==> config.mk <==
export PLATFORM = asap7
export DESIGN_NAME = iterative_mul_div_unit
export DESIGN_NICKNAME = d
export VERILOG_FILES = /design/src/rtl/iterative_mul_div_unit.sv
export SDC_FILE = /design/constraint.sdc
export NUM_CORES = 1
export LEC_CHECK = 0
export ABC_AREA = 1
export BUFFER_PORTS_ARGS = -buffer_cell BUFx2_ASAP7_75t_R
export CORE_UTILIZATION = 65
export CORNER = WC
export CTS_CLUSTER_SIZE = 30
export DETAILED_ROUTE_END_ITERATION = 8
export GPL_ROUTABILITY_DRIVEN = 0
export MAX_ROUTING_LAYER = M5
export PLACE_DENSITY = 0.85
export SETUP_SLACK_MARGIN = 10.0
export SLEW_MARGIN = 30
export SYNTH_ARGS = -nofsm -noshare
export SYNTH_HDL_FRONTEND = slang
export SYNTH_SLANG_ARGS = --single-unit
==> constraint.sdc <==
# times in ps, capacitances in fF
create_clock -name clock -period 1170 [get_ports clock]
set_clock_uncertainty 10 [all_clocks]
set_input_delay 58.5 -clock clock [delete_from_list [all_inputs] [get_ports clock]]
set_output_delay 58.5 -clock clock [all_outputs]
set_load 2 [all_outputs]
==> src/rtl/iterative_mul_div_unit.sv <==
// Multi-cycle multiply/divide unit owning the HI/LO registers: shift-add multiplier
// retiring MUL_STEP multiplier bits per cycle, restoring divider, sign fixup cycle.
module iterative_mul_div_unit #(
   parameter int WIDTH         = 32,
   parameter int MUL_STEP      = 1,
   parameter bit DIV_ZERO_KEEP = 1'b1
) (
   input  logic             clock,
   input  logic             reset,
   input  logic [WIDTH-1:0] operand1,
   input  logic [WIDTH-1:0] operand2,
   input  logic [2:0]       operation,
   input  logic             start,
   input  logic             cancel,
   output logic             busy,
   output logic             done,
   output logic [WIDTH-1:0] dataRead
);

   localparam logic [2:0] OP_READ_HI  = 3'd0;
   localparam logic [2:0] OP_READ_LO  = 3'd1;
   localparam logic [2:0] OP_WRITE_HI = 3'd2;
   localparam logic [2:0] OP_WRITE_LO = 3'd3;
   localparam logic [2:0] OP_SMUL     = 3'd4;
   localparam logic [2:0] OP_UMUL     = 3'd5;
   localparam logic [2:0] OP_SDIV     = 3'd6;
   localparam logic [2:0] OP_UDIV     = 3'd7;

   localparam int MUL_CYCLES = WIDTH / MUL_STEP;
   localparam int CNT_W      = $clog2(WIDTH + 1);
   localparam int PP_W       = WIDTH + MUL_STEP;

   localparam logic [CNT_W-1:0] MUL_LAST = CNT_W'(MUL_CYCLES - 1);
   localparam logic [CNT_W-1:0] DIV_LAST = CNT_W'(WIDTH - 1);
   localparam logic [CNT_W-1:0] CNT_ONE  = CNT_W'(1);

   typedef enum logic [1:0] {
      S_IDLE,
      S_MUL,
      S_DIV,
      S_FIXUP
   } state_t;

   state_t                 state_reg, state_next;
   logic [CNT_W-1:0]       cnt_reg, cnt_next;
   logic [2*WIDTH-1:0]     acc_reg, acc_next;
   logic [WIDTH-1:0]       op_a_reg, op_a_next;
   logic [WIDTH-1:0]       op_b_reg, op_b_next;
   logic                   sign_a_reg, sign_a_next;
   logic                   sign_b_reg, sign_b_next;
   logic                   is_div_reg, is_div_next;
   logic [WIDTH-1:0]       hi_reg, hi_next;
   logic [WIDTH-1:0]       lo_reg, lo_next;
   logic                   done_reg, done_next;

   // Operand magnitudes captured at start; unsigned ops force the sign bits to 0.
   logic                   op_signed;
   logic                   in_sign_a, in_sign_b;
   logic [WIDTH-1:0]       in_mag_a, in_mag_b;

   assign op_signed = (operation == OP_SMUL) || (operation == OP_SDIV);
   assign in_sign_a = op_signed & operand1[WIDTH-1];
   assign in_sign_b = op_signed & operand2[WIDTH-1];
   assign in_mag_a  = in_sign_a ? -operand1 : operand1;
   assign in_mag_b  = in_sign_b ? -operand2 : operand2;

   // Multiply step: acc holds {partial_high, remaining multiplier bits}.
   logic [PP_W-1:0]        pp_term [MUL_STEP];
   logic [PP_W-1:0]        pp_sum;
   logic [PP_W-1:0]        mul_upper;
   logic [2*WIDTH-1:0]     mul_acc_step;

   genvar gi;
   generate
      for (gi = 0; gi < MUL_STEP; gi++) begin : g_pp
         assign pp_term[gi] = acc_reg[gi] ? (PP_W'(op_a_reg) << gi) : '0;
      end
   endgenerate

   always_comb begin
      pp_sum = '0;
      for (int i = 0; i < MUL_STEP; i++) begin
         pp_sum = pp_sum + pp_term[i];
      end
   end

   assign mul_upper    = {{MUL_STEP{1'b0}}, acc_reg[2*WIDTH-1:WIDTH]} + pp_sum;
   assign mul_acc_step = {mul_upper, acc_reg[WIDTH-1:MUL_STEP]};

   // Restoring divide step: acc holds {partial_remainder, dividend/quotient}.
   logic [WIDTH:0]         div_shift;
   logic [WIDTH-1:0]       div_diff;
   logic                   div_ge;
   logic [2*WIDTH-1:0]     div_acc_step;

   assign div_shift    = {acc_reg[2*WIDTH-1:WIDTH], acc_reg[WIDTH-1]};
   assign div_ge       = div_shift >= {1'b0, op_b_reg};
   assign div_diff     = div_shift[WIDTH-1:0] - op_b_reg;
   assign div_acc_step = div_ge ? {div_diff, acc_reg[WIDTH-2:0], 1'b1}
                                : {div_shift[WIDTH-1:0], acc_reg[WIDTH-2:0], 1'b0};

   // Sign application for the FIXUP cycle.
   logic [2*WIDTH-1:0]     prod_fix;
   logic [WIDTH-1:0]       quo_fix;
   logic [WIDTH-1:0]       rem_fix;
   logic [WIDTH-1:0]       dividend_raw;
   logic                   signs_differ;

   assign signs_differ = sign_a_reg ^ sign_b_reg;
   assign prod_fix     = signs_differ ? -acc_reg : acc_reg;
   assign quo_fix      = signs_differ ? -acc_reg[WIDTH-1:0] : acc_reg[WIDTH-1:0];
   assign rem_fix      = sign_a_reg ? -acc_reg[2*WIDTH-1:WIDTH] : acc_reg[2*WIDTH-1:WIDTH];
   assign dividend_raw = sign_a_reg ? -op_a_reg : op_a_reg;

   always_ff @(posedge clock) begin
      if (reset) begin
         state_reg  <= S_IDLE;
         cnt_reg    <= '0;
         acc_reg    <= '0;
         op_a_reg   <= '0;
         op_b_reg   <= '0;
         sign_a_reg <= 1'b0;
         sign_b_reg <= 1'b0;
         is_div_reg <= 1'b0;
         hi_reg     <= '0;
         lo_reg     <= '0;
         done_reg   <= 1'b0;
      end else begin
         state_reg  <= state_next;
         cnt_reg    <= cnt_next;
         acc_reg    <= acc_next;
         op_a_reg   <= op_a_next;
         op_b_reg   <= op_b_next;
         sign_a_reg <= sign_a_next;
         sign_b_reg <= sign_b_next;
         is_div_reg <= is_div_next;
         hi_reg     <= hi_next;
         lo_reg     <= lo_next;
         done_reg   <= done_next;
      end
   end

   always_comb begin
      state_next  = state_reg;
      cnt_next    = cnt_reg;
      acc_next    = acc_reg;
      op_a_next   = op_a_reg;
      op_b_next   = op_b_reg;
      sign_a_next = sign_a_reg;
      sign_b_next = sign_b_reg;
      is_div_next = is_div_reg;
      hi_next     = hi_reg;
      lo_next     = lo_reg;
      done_next   = 1'b0;

      case (state_reg)
         S_IDLE: begin
            if (start && !cancel) begin
               case (operation)
                  OP_WRITE_HI: hi_next = operand1;
                  OP_WRITE_LO: lo_next = operand1;
                  OP_SMUL, OP_UMUL: begin
                     state_next  = S_MUL;
                     cnt_next    = MUL_LAST;
                     acc_next    = {{WIDTH{1'b0}}, in_mag_b};
                     op_a_next   = in_mag_a;
                     op_b_next   = in_mag_b;
                     sign_a_next = in_sign_a;
                     sign_b_next = in_sign_b;
                     is_div_next = 1'b0;
                  end
                  OP_SDIV, OP_UDIV: begin
                     state_next  = S_DIV;
                     cnt_next    = DIV_LAST;
                     acc_next    = {{WIDTH{1'b0}}, in_mag_a};
                     op_a_next   = in_mag_a;
                     op_b_next   = in_mag_b;
                     sign_a_next = in_sign_a;
                     sign_b_next = in_sign_b;
                     is_div_next = 1'b1;
                  end
                  default: ;
               endcase
            end
         end
         S_MUL: begin
            acc_next = mul_acc_step;
            if (cnt_reg == '0) state_next = S_FIXUP;
            else               cnt_next   = cnt_reg - CNT_ONE;
         end
         S_DIV: begin
            acc_next = div_acc_step;
            if (cnt_reg == '0) state_next = S_FIXUP;
            else               cnt_next   = cnt_reg - CNT_ONE;
         end
         S_FIXUP: begin
            state_next = S_IDLE;
            done_next  = 1'b1;
            if (!is_div_reg) begin
               {hi_next, lo_next} = prod_fix;
            end else if (op_b_reg == '0) begin
               // Divide by zero ran full length; only the non-keep mode writes.
               if (!DIV_ZERO_KEEP) begin
                  hi_next = dividend_raw;
                  lo_next = '1;
               end
            end else begin
               hi_next = rem_fix;
               lo_next = quo_fix;
            end
         end
         default: state_next = S_IDLE;
      endcase

      // Flush wins over everything in flight, including the FIXUP write.
      if (cancel && (state_reg != S_IDLE)) begin
         state_next = S_IDLE;
         cnt_next   = '0;
         done_next  = 1'b0;
         hi_next    = hi_reg;
         lo_next    = lo_reg;
      end
   end

   assign busy = (state_reg != S_IDLE);
   assign done = done_reg;

   always_comb begin
      dataRead = '0;
      if (operation == OP_READ_HI)      dataRead = hi_reg;
      else if (operation == OP_READ_LO) dataRead = lo_reg;
   end

endmodule

==> results of run 1 <==
through the flow:
| step | instance area (µm²) | power (mW) |
|---|---|---|
| after floorplan | 327 | 0.749 |
| after global placement | 329 | 0.816 |
| after detailed placement | 331 | 0.824 |
| after CTS | 339 | 0.952 |
| after global routing | 342 | 0.995 |
| final | 342 | 0.976 |
final cells by class:
cell class | instances | area (µm²)
timing repair buffer | 178 | 16.9
clock inverter | 4 | 1.09
multi-input combinational | 2201 | 235
inverter | 446 | 19.9
sequential | 204 | 59.5
clock buffer | 19 | 4.84
tap | 164 | 4.78
fill | 2519 | 153
cell usage after synthesis (2+ instances only):
cell type / instances / share of area [%]
INVx1: 436 / 5.8
AOI21x1: 358 / 13
NAND2x1: 300 / 8.0
AO21x1: 263 / 7.0
NOR2x1: 250 / 6.7
OAI21x1: 223 / 8.0
DFFHQNx1: 204 / 18
OA21x2: 168 / 5.2
BUFx2: 132 / 2.9
AND3x1: 112 / 3.0
AND2x2: 110 / 2.9
XOR2x2: 108 / 5.3
OR3x1: 49 / 1.3
NAND3x1: 39 / 1.9
AO22x1: 35 / 1.4
XNOR2x2: 29 / 1.4
AOI211x1: 21 / 1.1
AND4x1: 18 / 0.56
AO221x1: 18 / 0.80
BUFx3: 17 / 0.45
OR2x2: 16 / 0.43
AOI221x1: 15 / 0.94
NOR3x1: 14 / 0.69
INVx2: 8 / 0.14
NAND2x2: 8 / 0.36
BUFx6f: 7 / 0.31
OA22x2: 7 / 0.31
AND5x1: 6 / 0.21
AOI22x1: 6 / 0.27
NOR2x2: 5 / 0.22
OR4x1: 5 / 0.16
XNOR2x1: 5 / 0.27
BUFx4f: 4 / 0.14
MAJx2: 3 / 0.12
OA211x2: 3 / 0.11
FAx1: 2 / 0.12
INVx3: 2 / 0.045
OAI22x1: 2 / 0.089
how the worst max path moves through the flow:
stage / slack [ps] / cells after the start / to
2_1_floorplan: 573 / 14 / acc_reg[39]
3_3_place_gp: 375 / 14 / acc_reg[47]
3_5_place_dp: 365 / 14 / acc_reg[47]
4_1_cts: 360 / 14 / acc_reg[47]
5_1_grt: 347 / 15 / acc_reg[46]
6_report: 358 / 9 / lo_reg[21]
cell families (layout without fill, tap and decap cells):
family          after synthesis  after routing
compound gates             1121           1121
simple gates                933            933
buf+inv                     608            647
flops                       204            204
xor+xnor                    142            142
fa+ha+maj                     5              5
per-layer routing:
layer,global-route usage [%],wire length (µm),part of all wire (%)
M6,-,0,0
M4,6.42,1570,17
M7,-,0,0
M3,38.5,4590,49
M5,5.02,451,4.8
M2,39.8,2800,30
power breakdown:
part / leakage (nW) / internal (mW) / switching (mW)
Clock: 110 / 0.0691 / 0.0646
Sequential: 542 / 0.199 / 0.0330
Combinational: 3430 / 0.237 / 0.370
Total: 4080 / 0.505 / 0.468
critical path, delay by kind of cell, from the launching register on:
kind	cells	cell delay [ps]
buf+inv	2	192
simple gates	5	358
flops	1	103
compound gates	2	97
what timing repair did:
item / CTS / global route
gates resized for setup: 0 / 0
hold buffers: 24 / 3
setup buffers: 0 / 0
hold endpoints to repair: 24 / 3
==> flow_metrics.tcl, run 1 <==
set metrics [dict create \
    min_to "lo_reg[11]" \
    r2r_setup_slack_ps 358 \
    antennaDiodeCount 0 \
    stdcell_count 3216 \
    synth_area_um2 327 \
    grt_pass1_vias 23885 \
    fmax_mhz 1230 \
    worstMarginPinSlew_ps 226 \
    design.die.area_um2 597 \
    overflow 0 \
    ys_seq_elements 204 \
    finalWirelength_um 9410 \
    final_max_slew_viol_count 0 \
    synth-simple-area-share_pct 26.5 \
    power.leakage_nw 4080 \
    drv_cap 0 \
    finalSetupTns_ps 0 \
    startpoint_type "flip-flop" \
    ir_worst_vdd_v 0.00151 \
    htreeDepth 1 \
    cts.sinks 204 \
    synth_compound_area_share_pct 38.1 \
    min_period_over_period_pct 69.4 \
    wl_per_cell_um 2.93 \
    crit_arrival_ps 913 \
    dp_hpwl_um 7700 \
    max_stage_delay_ps 113 \
    critPathKind "flip-flop to flip-flop" \
    num_vias 27644 \
    outcome "complete, no violations" \
    synthArstFlopShare_pct 0 \
    rsz0062_at_grt "no" \
    firstDrtPassIters 7 \
    final_cell_mix "INVx1 (428), AOI21x1 (358), NAND2x1 (300), AO21x1 (262), NOR2x1 (250)" \
    drive_gt1_share_pct 22.3 \
    synthCells 3013 \
    grt_max_degree 75 \
    synth_xor_area_share_pct 6.99 \
    synth_comb_area_leader "compound AO/OA/AOI/OAI gates" \
    fin_nets 3118 \
    timing.hold.ws_ps 0.203 \
    syn-num-nets 3086 \
    hp-start "operand1[11]" \
    largest_reg_flops 64 \
    required_ps 1271 \
    pin_count 105 \
    hold_class "input pin to flip-flop" \
    grt_usage_pct 24.1 \
    critPathLaunch "state_reg[1]" \
    endpoint_kind "flip-flop" \
    cp_cell_sequence "INVx1 > NOR2x1 > NOR2x1 > OA211x2 > OAI21x1 > NOR2x1 > BUFx5 > AND3x1 > NOR2x1" \
    synth-main-ff-cell "DFFHQNx1" \
    layout_setup_ws_ps 358 \
    ys_types 43 \
    cp_common_cell "NOR2x1" \
    hold_violations 0 \
    synthAdderAreaFrac_pct 0.245 \
    drt-initial-drc-count 578 \
    drt_drc_violations_left 0 \
    cts_made_buffers 14 \
    crit_slowest_cell "BUFx5" \
    clock-root-buffer "BUFx8" \
    slew_headroom_pct 29.5 \
    final_common_cell "INVx1" \
    final_util_pct 69.1 \
    area_growth_pct 4.61 \
    worstRegToRegCells 9 \
    worstPathMaxFanout 48 \
    grt_pass1_wl_um 13600 \
    layout_min_cycle_time_ps 812 \
    die_y_um 24.4 \
    via_per_inst 8.60 \
    row_count 82 \
    io_buffers 104 \
    cts_tree "done" \
    ys_seq_area_share_pct 18.2 \
    clk_pin_slew_worst_paths_ps 24 \
    ant_nets 0 \
    r2r-start "state_reg[1]" \
    cts_buffer_depth 3 \
    r2r-end "lo_reg[21]" \
    avgSynthCellArea_um2 0.109 \
    start_util_pct 66.1 \
    place_inst 3155 \
    yosys_warnings 1 \
    power_density_nw_per_um2 2850 \
    dp_slack_ps 365 \
    clk-insertion-delay-late_ps 124 \
    finalSetupViolCount 0 \
    die_w_um 24.4 \
    design.core.area_um2 495 \
    min_path_cells 4 \
]
Power figures use the tool's default switching activity.
==> inputs of run 2 (changes only) <==
Settings changed: ABC_AREA 1 to 0, CORE_UTILIZATION 65 to 57, PLACE_DENSITY 0.85 to 0.8.
Clock period 1170 ps to 695 ps, I/O delays scaled along.
==> run 2 against run 1 <==
The flow now finishes with violations (negative setup slack). Routed wire length down 3.6%. First-iteration DRC count up 30%. Final cell count down 13%. Area after synthesis down 9.1%. Critical endpoint is now acc_reg[51]. Design area down 6.6%. Largest cell class unchanged. Synthesized cell count down 17%. Count of clock-buffer cells in the layout up 2. Sequential power up 120%. Sequential share of layout area up 1.2 points. Die area up 3.3%. Non-clock buffer count up 231. Combinational power rose to 3.4 times the previous value.
==> flow_metrics.tcl, run 2 <==
set metrics [dict create \
    via_per_inst 9.30 \
    fin_area_um2 320 \
    final_common_cell "BUFx2" \
    synth_area_um2 297 \
    grt_pass1_vias 21872 \
    area_growth_pct 7.55 \
    dp_slack_ps -16.6 \
    ant_nets 0 \
    ys_types 49 \
    largest_reg_flops 64 \
    synth_top_area_cell "DFFHQNx1" \
    grt_pass1_wl_um 12900 \
    finalWirelength_um 9070 \
    clk_pin_slew_worst_paths_ps 23 \
    fmax_mhz 1410 \
    power.leakage_nw 4220 \
    cts_buffer_depth 3 \
    required_ps 798 \
    hold_class "input pin to flip-flop" \
    crit_arrival_ps 810 \
    die_w_um 24.8 \
    synthCells 2497 \
    worstRegToRegCells 13 \
    final_util_pct 61.8 \
    pin_count 105 \
    synth_area_leaders "DFFHQNx1 (20%), XNOR2x2 (11%), OA211x2 (7.7%), BUFx2 (7.2%), AO21x1 (7.1%)" \
    worstPathMaxFanout 4 \
    final_cell_mix "BUFx2 (339), AO21x1 (239), XNOR2x2 (212), DFFHQNx1 (201), OA211x2 (196)" \
    design.core.area_um2 517 \
    grt_usage_pct 21.8 \
    place_inst 2705 \
    r2r-end "acc_reg[51]" \
    ys_seq_elements 204 \
    num_vias 25948 \
    cp_common_cell "AO221x1" \
    yosys_warnings 1 \
    htreeDepth 1 \
    grt_max_degree 68 \
    firstDrtPassIters 4 \
    critPathLaunch "acc_reg[0]" \
    clock-root-buffer "BUFx8" \
    syn-num-nets 2570 \
    layout_min_cycle_time_ps 708 \
    row_count 84 \
    max_stage_delay_ps 115 \
    synthArstFlopShare_pct 0 \
    cts_tree "done" \
    ys_seq_area_share_pct 20.0 \
    io_buffers 104 \
    ir_worst_vdd_v 0.00374 \
    cp.buffers_inverters 1 \
    slew_headroom_pct 26.6 \
    drive_gt1_share_pct 51.4 \
    stdcell_count 2790 \
    synth.most_common_cell "BUFx2" \
    antennaDiodeCount 0 \
    crit_slowest_cell "DFFHQNx3" \
    total_power_mw 2.83 \
    die_y_um 24.8 \
    placed_area_um2 307 \
    synth.top_cell.area_share_pct 20.0 \
    finalSetupViolCount 6 \
    drt-initial-drc-count 754 \
    fin_nets 2687 \
    overflow 0 \
    cp_cell_sequence "NOR3x2 > FAx1 > BUFx3 > AOI221x1 > AO221x1 > AO32x1 > AO221x1 > AND2x2 > AO32x1 > AO221x1 > XOR2x2 > AO221x1 > OA211x2" \
    r2r_setup_slack_ps -13 \
    worstMarginPinSlew_ps 235 \
    wl_per_cell_um 3.25 \
    critPathKind "flip-flop to flip-flop" \
    hold_violations 0 \
    drv_cap 0 \
    endpoint "acc_reg[51]" \
    synth-main-ff-cell "DFFHQNx1" \
    startpoint_type "flip-flop" \
    design.die.area_um2 617 \
    r2r-start "acc_reg[0]" \
    cts_made_buffers 14 \
    violations "negative setup slack" \
    avgSynthCellArea_um2 0.119 \
    min_period_over_period_pct 102 \
    final_max_slew_viol_count 0 \
    clk-insertion-delay-late_ps 123 \
    cp.depth 13 \
    synthTopCellsByCount "BUFx2 (294), AO21x1 (242), XNOR2x2 (212), DFFHQNx1 (204), OA211x2 (196)" \
    cts.sinks 204 \
    start_util_pct 57.5 \
    rsz0062_at_grt "yes" \
    outcome "finished, violations left" \
    dp_hpwl_um 6970 \
    power_density_nw_per_um2 8840 \
    cpLargestDelayFamily "compound AO/OA/AOI/OAI gates" \
    endpoint_kind "flip-flop" \
    layout_setup_ws_ps -12.6 \
    drt_drc_violations_left 0 \
]
## run 2: cell count changes in the layout (fill, tap and decap cells not counted), moves of 37 or more
cell	delta
INVx1	-291
NAND2x1	-164
AND2x2	+63
OAI21x1	-204
NAND3x1	-37
OA211x2	+193
AOI21x1	-326
XNOR2x2	+183
XOR2x2	-59
BUFx2	+192
NOR2x1	-193
OR3x1	+38
OAI22x1	+37
## run 2: per-stage QoR
stage | setup TNS (ps) | hold WS, ps
after floorplan | -1340 | 38.9
after global placement | -42.4 | 79.6
after detailed placement | -75.5 | 79.2
after CTS | -4.07 | 0.197
after global routing | -131 | 2.60
final | -45.7 | 3.75
## run 2: routing by layer
metal / global-route usage, % / share of wire, % / up-vias / routed length, µm
M7: - / 0 / - / 0
M6: - / 0 / 0 / 0
M5: 2.71 / 2.8 / 0 / 258
M4: 5.58 / 19 / 241 / 1740
M3: 33.5 / 47 / 2787 / 4270
M2: 39.5 / 31 / 13872 / 2800
M1: - / - / 9048 / -
## run 2: final cells by class
type | count | area (µm²)
multi-input combinational | 1842 | 210
fill | 2460 | 197
sequential | 204 | 59.5
timing repair buffer | 409 | 32.6
inverter | 143 | 6.42
clock buffer | 21 | 5.31
tap | 168 | 4.90
clock inverter | 3 | 0.539
## run 2: kinds of logic (layout without fill, tap and decap cells)
logic type	Yosys count	in the layout	share of synthesized area [%]
DFF	204	204	20.0
adders and majority gates	34	34	1.55
buffers and inverters	454	576	9.89
AOI/OAI and AO/OA	837	840	32.6
and+or+nand+nor	704	704	21.6
xor gates and xnor gates	264	264	14.3
## run 2: power by group
group	leakage (nW)	switching [mW]	internal, mW	total (mW)
logic	3550	0.986	1.09	2.08
registers	544	0.0891	0.423	0.513
clock network	118	0.109	0.126	0.235
total	4220	1.18	1.64	2.83
## run 2: how the worst min path moves through the flow
stage / start / end / slack, ps / depth (start not counted)
final: cancel / cnt_reg[4] / 4 / 4
after global routing: cancel / cnt_reg[4] / 3 / 4
after CTS: operand1[5] / hi_reg[5] / 0.2 / 4
after detailed placement: hi_reg[30] / hi_reg[30] / 79 / 1
after global placement: hi_reg[0] / hi_reg[0] / 80 / 1
after floorplan: operand1[28] / op_a_reg[28] / 39 / 2
## run 2: what timing repair did
item,in CTS,in global routing
endpoints found under the setup margin,33,58
hold buffers,29,0
setup buffers,4,18
cloned,0,8
hold endpoints to repair,29,0
resized for setup,12,40
pin swaps,20,40
## run 2: worst min-delay path, cell delays in order
cell and delay [ps]:
BUFx2 25, INVx1 15, OA21x2 49, AND3x1 29
==> inputs of run 3 (changes only) <==
Settings changed: SETUP_SLACK_MARGIN 10.0 to 40.0.
==> run 3 against run 2 <==
The run still ends with negative setup slack unresolved. Routed wire length shrank 1.7%. Largest power group unchanged. Critical path type unchanged. Clock power hardly changed. Largest cell class unchanged. Global-route usage down 0.072 points. Fmax fell by 2.4%.
==> flow_metrics.tcl, run 3 (synthesis gave the netlist of run 2 again) <==
set metrics [dict create \
    design.die.area_um2 617 \
    r2r_setup_slack_ps -30 \
    die_y_um 24.8 \
    crit_slowest_cell "DFFHQNx3" \
    final_cell_mix "BUFx2 (334), AO21x1 (239), XNOR2x2 (212), DFFHQNx1 (201), OA211x2 (196)" \
    total_power_mw 2.85 \
    p_sw_share_pct 41.4 \
    drv_cap 0 \
    dp_hpwl_um 6920 \
    antennaDiodeCount 0 \
    row_count 84 \
    wl_per_cell_um 3.18 \
    cp_cell_sequence "BUFx6f > NOR2x2 > FAx1 > BUFx3 > AOI221x1 > AO221x1 > AO32x1 > AO221x1 > AND2x2 > AO32x1 > AO221x1 > XOR2x2 > AO221x1 > OA211x2" \
    endpoint_kind "flip-flop" \
    ir_worst_vdd_v 0.00403 \
    worstMarginPinSlew_ps 233 \
    clk_pin_slew_worst_paths_ps 24 \
    cts_buffer_depth 3 \
    grt_pass1_wl_um 12900 \
    cpLargestDelayFamily "compound AO/OA/AOI/OAI gates" \
    layout_setup_ws_ps -29.8 \
    final_common_cell "BUFx2" \
    p_int_mw 1.66 \
    outcome "finished, violations left" \
    slew_headroom_pct 27.3 \
    cp_common_cell "AO221x1" \
    critPathKind "flip-flop to flip-flop" \
    drive_gt1_share_pct 52.1 \
    area_growth_pct 8.68 \
    hold_class "input pin to flip-flop" \
    drt_drc_violations_left 0 \
    grt_max_degree 67 \
    power_density_nw_per_um2 8820 \
    cts_made_buffers 14 \
    drt-initial-drc-count 860 \
    clk-insertion-delay-late_ps 122 \
    firstDrtPassIters 6 \
    wl_m3_um 4200 \
    cp.buffers_inverters 2 \
    cts.sinks 204 \
    htreeDepth 1 \
    violations "negative setup slack" \
    finalSetupViolCount 10 \
    grt_usage_pct 21.7 \
    die_w_um 24.8 \
    min_period_over_period_pct 104 \
    grt_pass1_vias 22261 \
    fmax_mhz 1380 \
    hold_violations 0 \
    comb_power_share_pct 73.9 \
    largest_reg_flops 64 \
    pin_count 105 \
    power.leakage_nw 4320 \
    rsz0062_at_grt "yes" \
    fin_nets 2706 \
    startpoint_type "flip-flop" \
    final_max_slew_viol_count 0 \
    required_ps 782 \
    num_vias 25761 \
    overflow 0 \
    layout_min_cycle_time_ps 725 \
    crit_arrival_ps 812 \
    io_buffers 104 \
    wl_m2_um 2680 \
    seq_power_share_pct 18.0 \
    final_util_pct 62.5 \
    p_sw_mw 1.18 \
    max_stage_delay_ps 101 \
    via_per_inst 9.17 \
    cts_tree "done" \
    wl_m4_um 1770 \
    clock-root-buffer "BUFx8" \
    clockPowerShare_pct 8.1 \
    finalWirelength_um 8920 \
    worstPathMaxFanout 4 \
    design.core.area_um2 517 \
    ant_nets 0 \
    start_util_pct 57.5 \
]
[run 3: worst reg2reg max path: stages (launching register included)]
cell and delay, ps:
DFFHQNx3 101, BUFx6f 36, NOR2x2 16, FAx1 39
BUFx3 46, AOI221x1 24, AO221x1 56, AO32x1 50
AO221x1 57, AND2x2 39, AO32x1 48, AO221x1 50
XOR2x2 50, AO221x1 38, OA211x2 40
[run 3: routing by layer]
metal / vias to the layer above / track usage (%) / share of wire [%]
M7: - / - / 0
M5: 0 / 2.91 / 3.1
M2: 13677 / 37.6 / 30
M6: 0 / - / 0
M1: 9084 / - / -
M3: 2705 / 33.4 / 47
M4: 295 / 7.32 / 20
[run 3: stage by stage]
step / instances / TNS (ps) / worst slack [ps] / hold slack, ps / cell area [µm²]
after floorplan: 2497 / -1340 / -176 / 38.9 / 299
after global placement: 2690 / -16.2 / -11.8 / 79.2 / 306
after detailed placement: 2690 / -54.6 / -24.1 / 79.4 / 306
after CTS: 2777 / -32.0 / -17.8 / 0.463 / 319
after global routing: 2809 / -196 / -36.4 / 0.709 / 323
final: 2809 / -125 / -29.8 / 0.774 / 323
[run 3: final timing paths]
kind,to,from,cells past startpoint
min,lo_reg[4],operand1[4],4
max,acc_reg[51],acc_reg[0],14
max reg2reg,acc_reg[51],acc_reg[0],14
min reg2reg,hi_reg[4],hi_reg[4],1
[run 3: layout make-up]
type                       instances  area, µm²
clock buffer                      22       5.38
clock inverter                     2      0.423
fill                            2426        194
inverter                         143       6.44
multi-input combinational       1841        210
sequential                       204       59.5
tap                              168       4.90
timing repair buffer             429       36.1
[run 3: timing repair]
action	in CTS	in global routing
hold buffers	22	0
cloned	8	1
gates resized for setup	55	38
setup buffers	33	27
endpoints found under the setup margin	74	84
endpoints found under the hold margin	28	0
pin swaps	53	57
[run 3: power by group through the flow]
stage	Combinational [mW]	Sequential, mW	Clock [mW]
global route	2.15	0.516	0.239
floorplan	1.67	0.497	0
finish	2.10	0.512	0.232
global placement	1.95	0.518	0
detailed placement	1.97	0.519	0
CTS	2.02	0.511	0.230
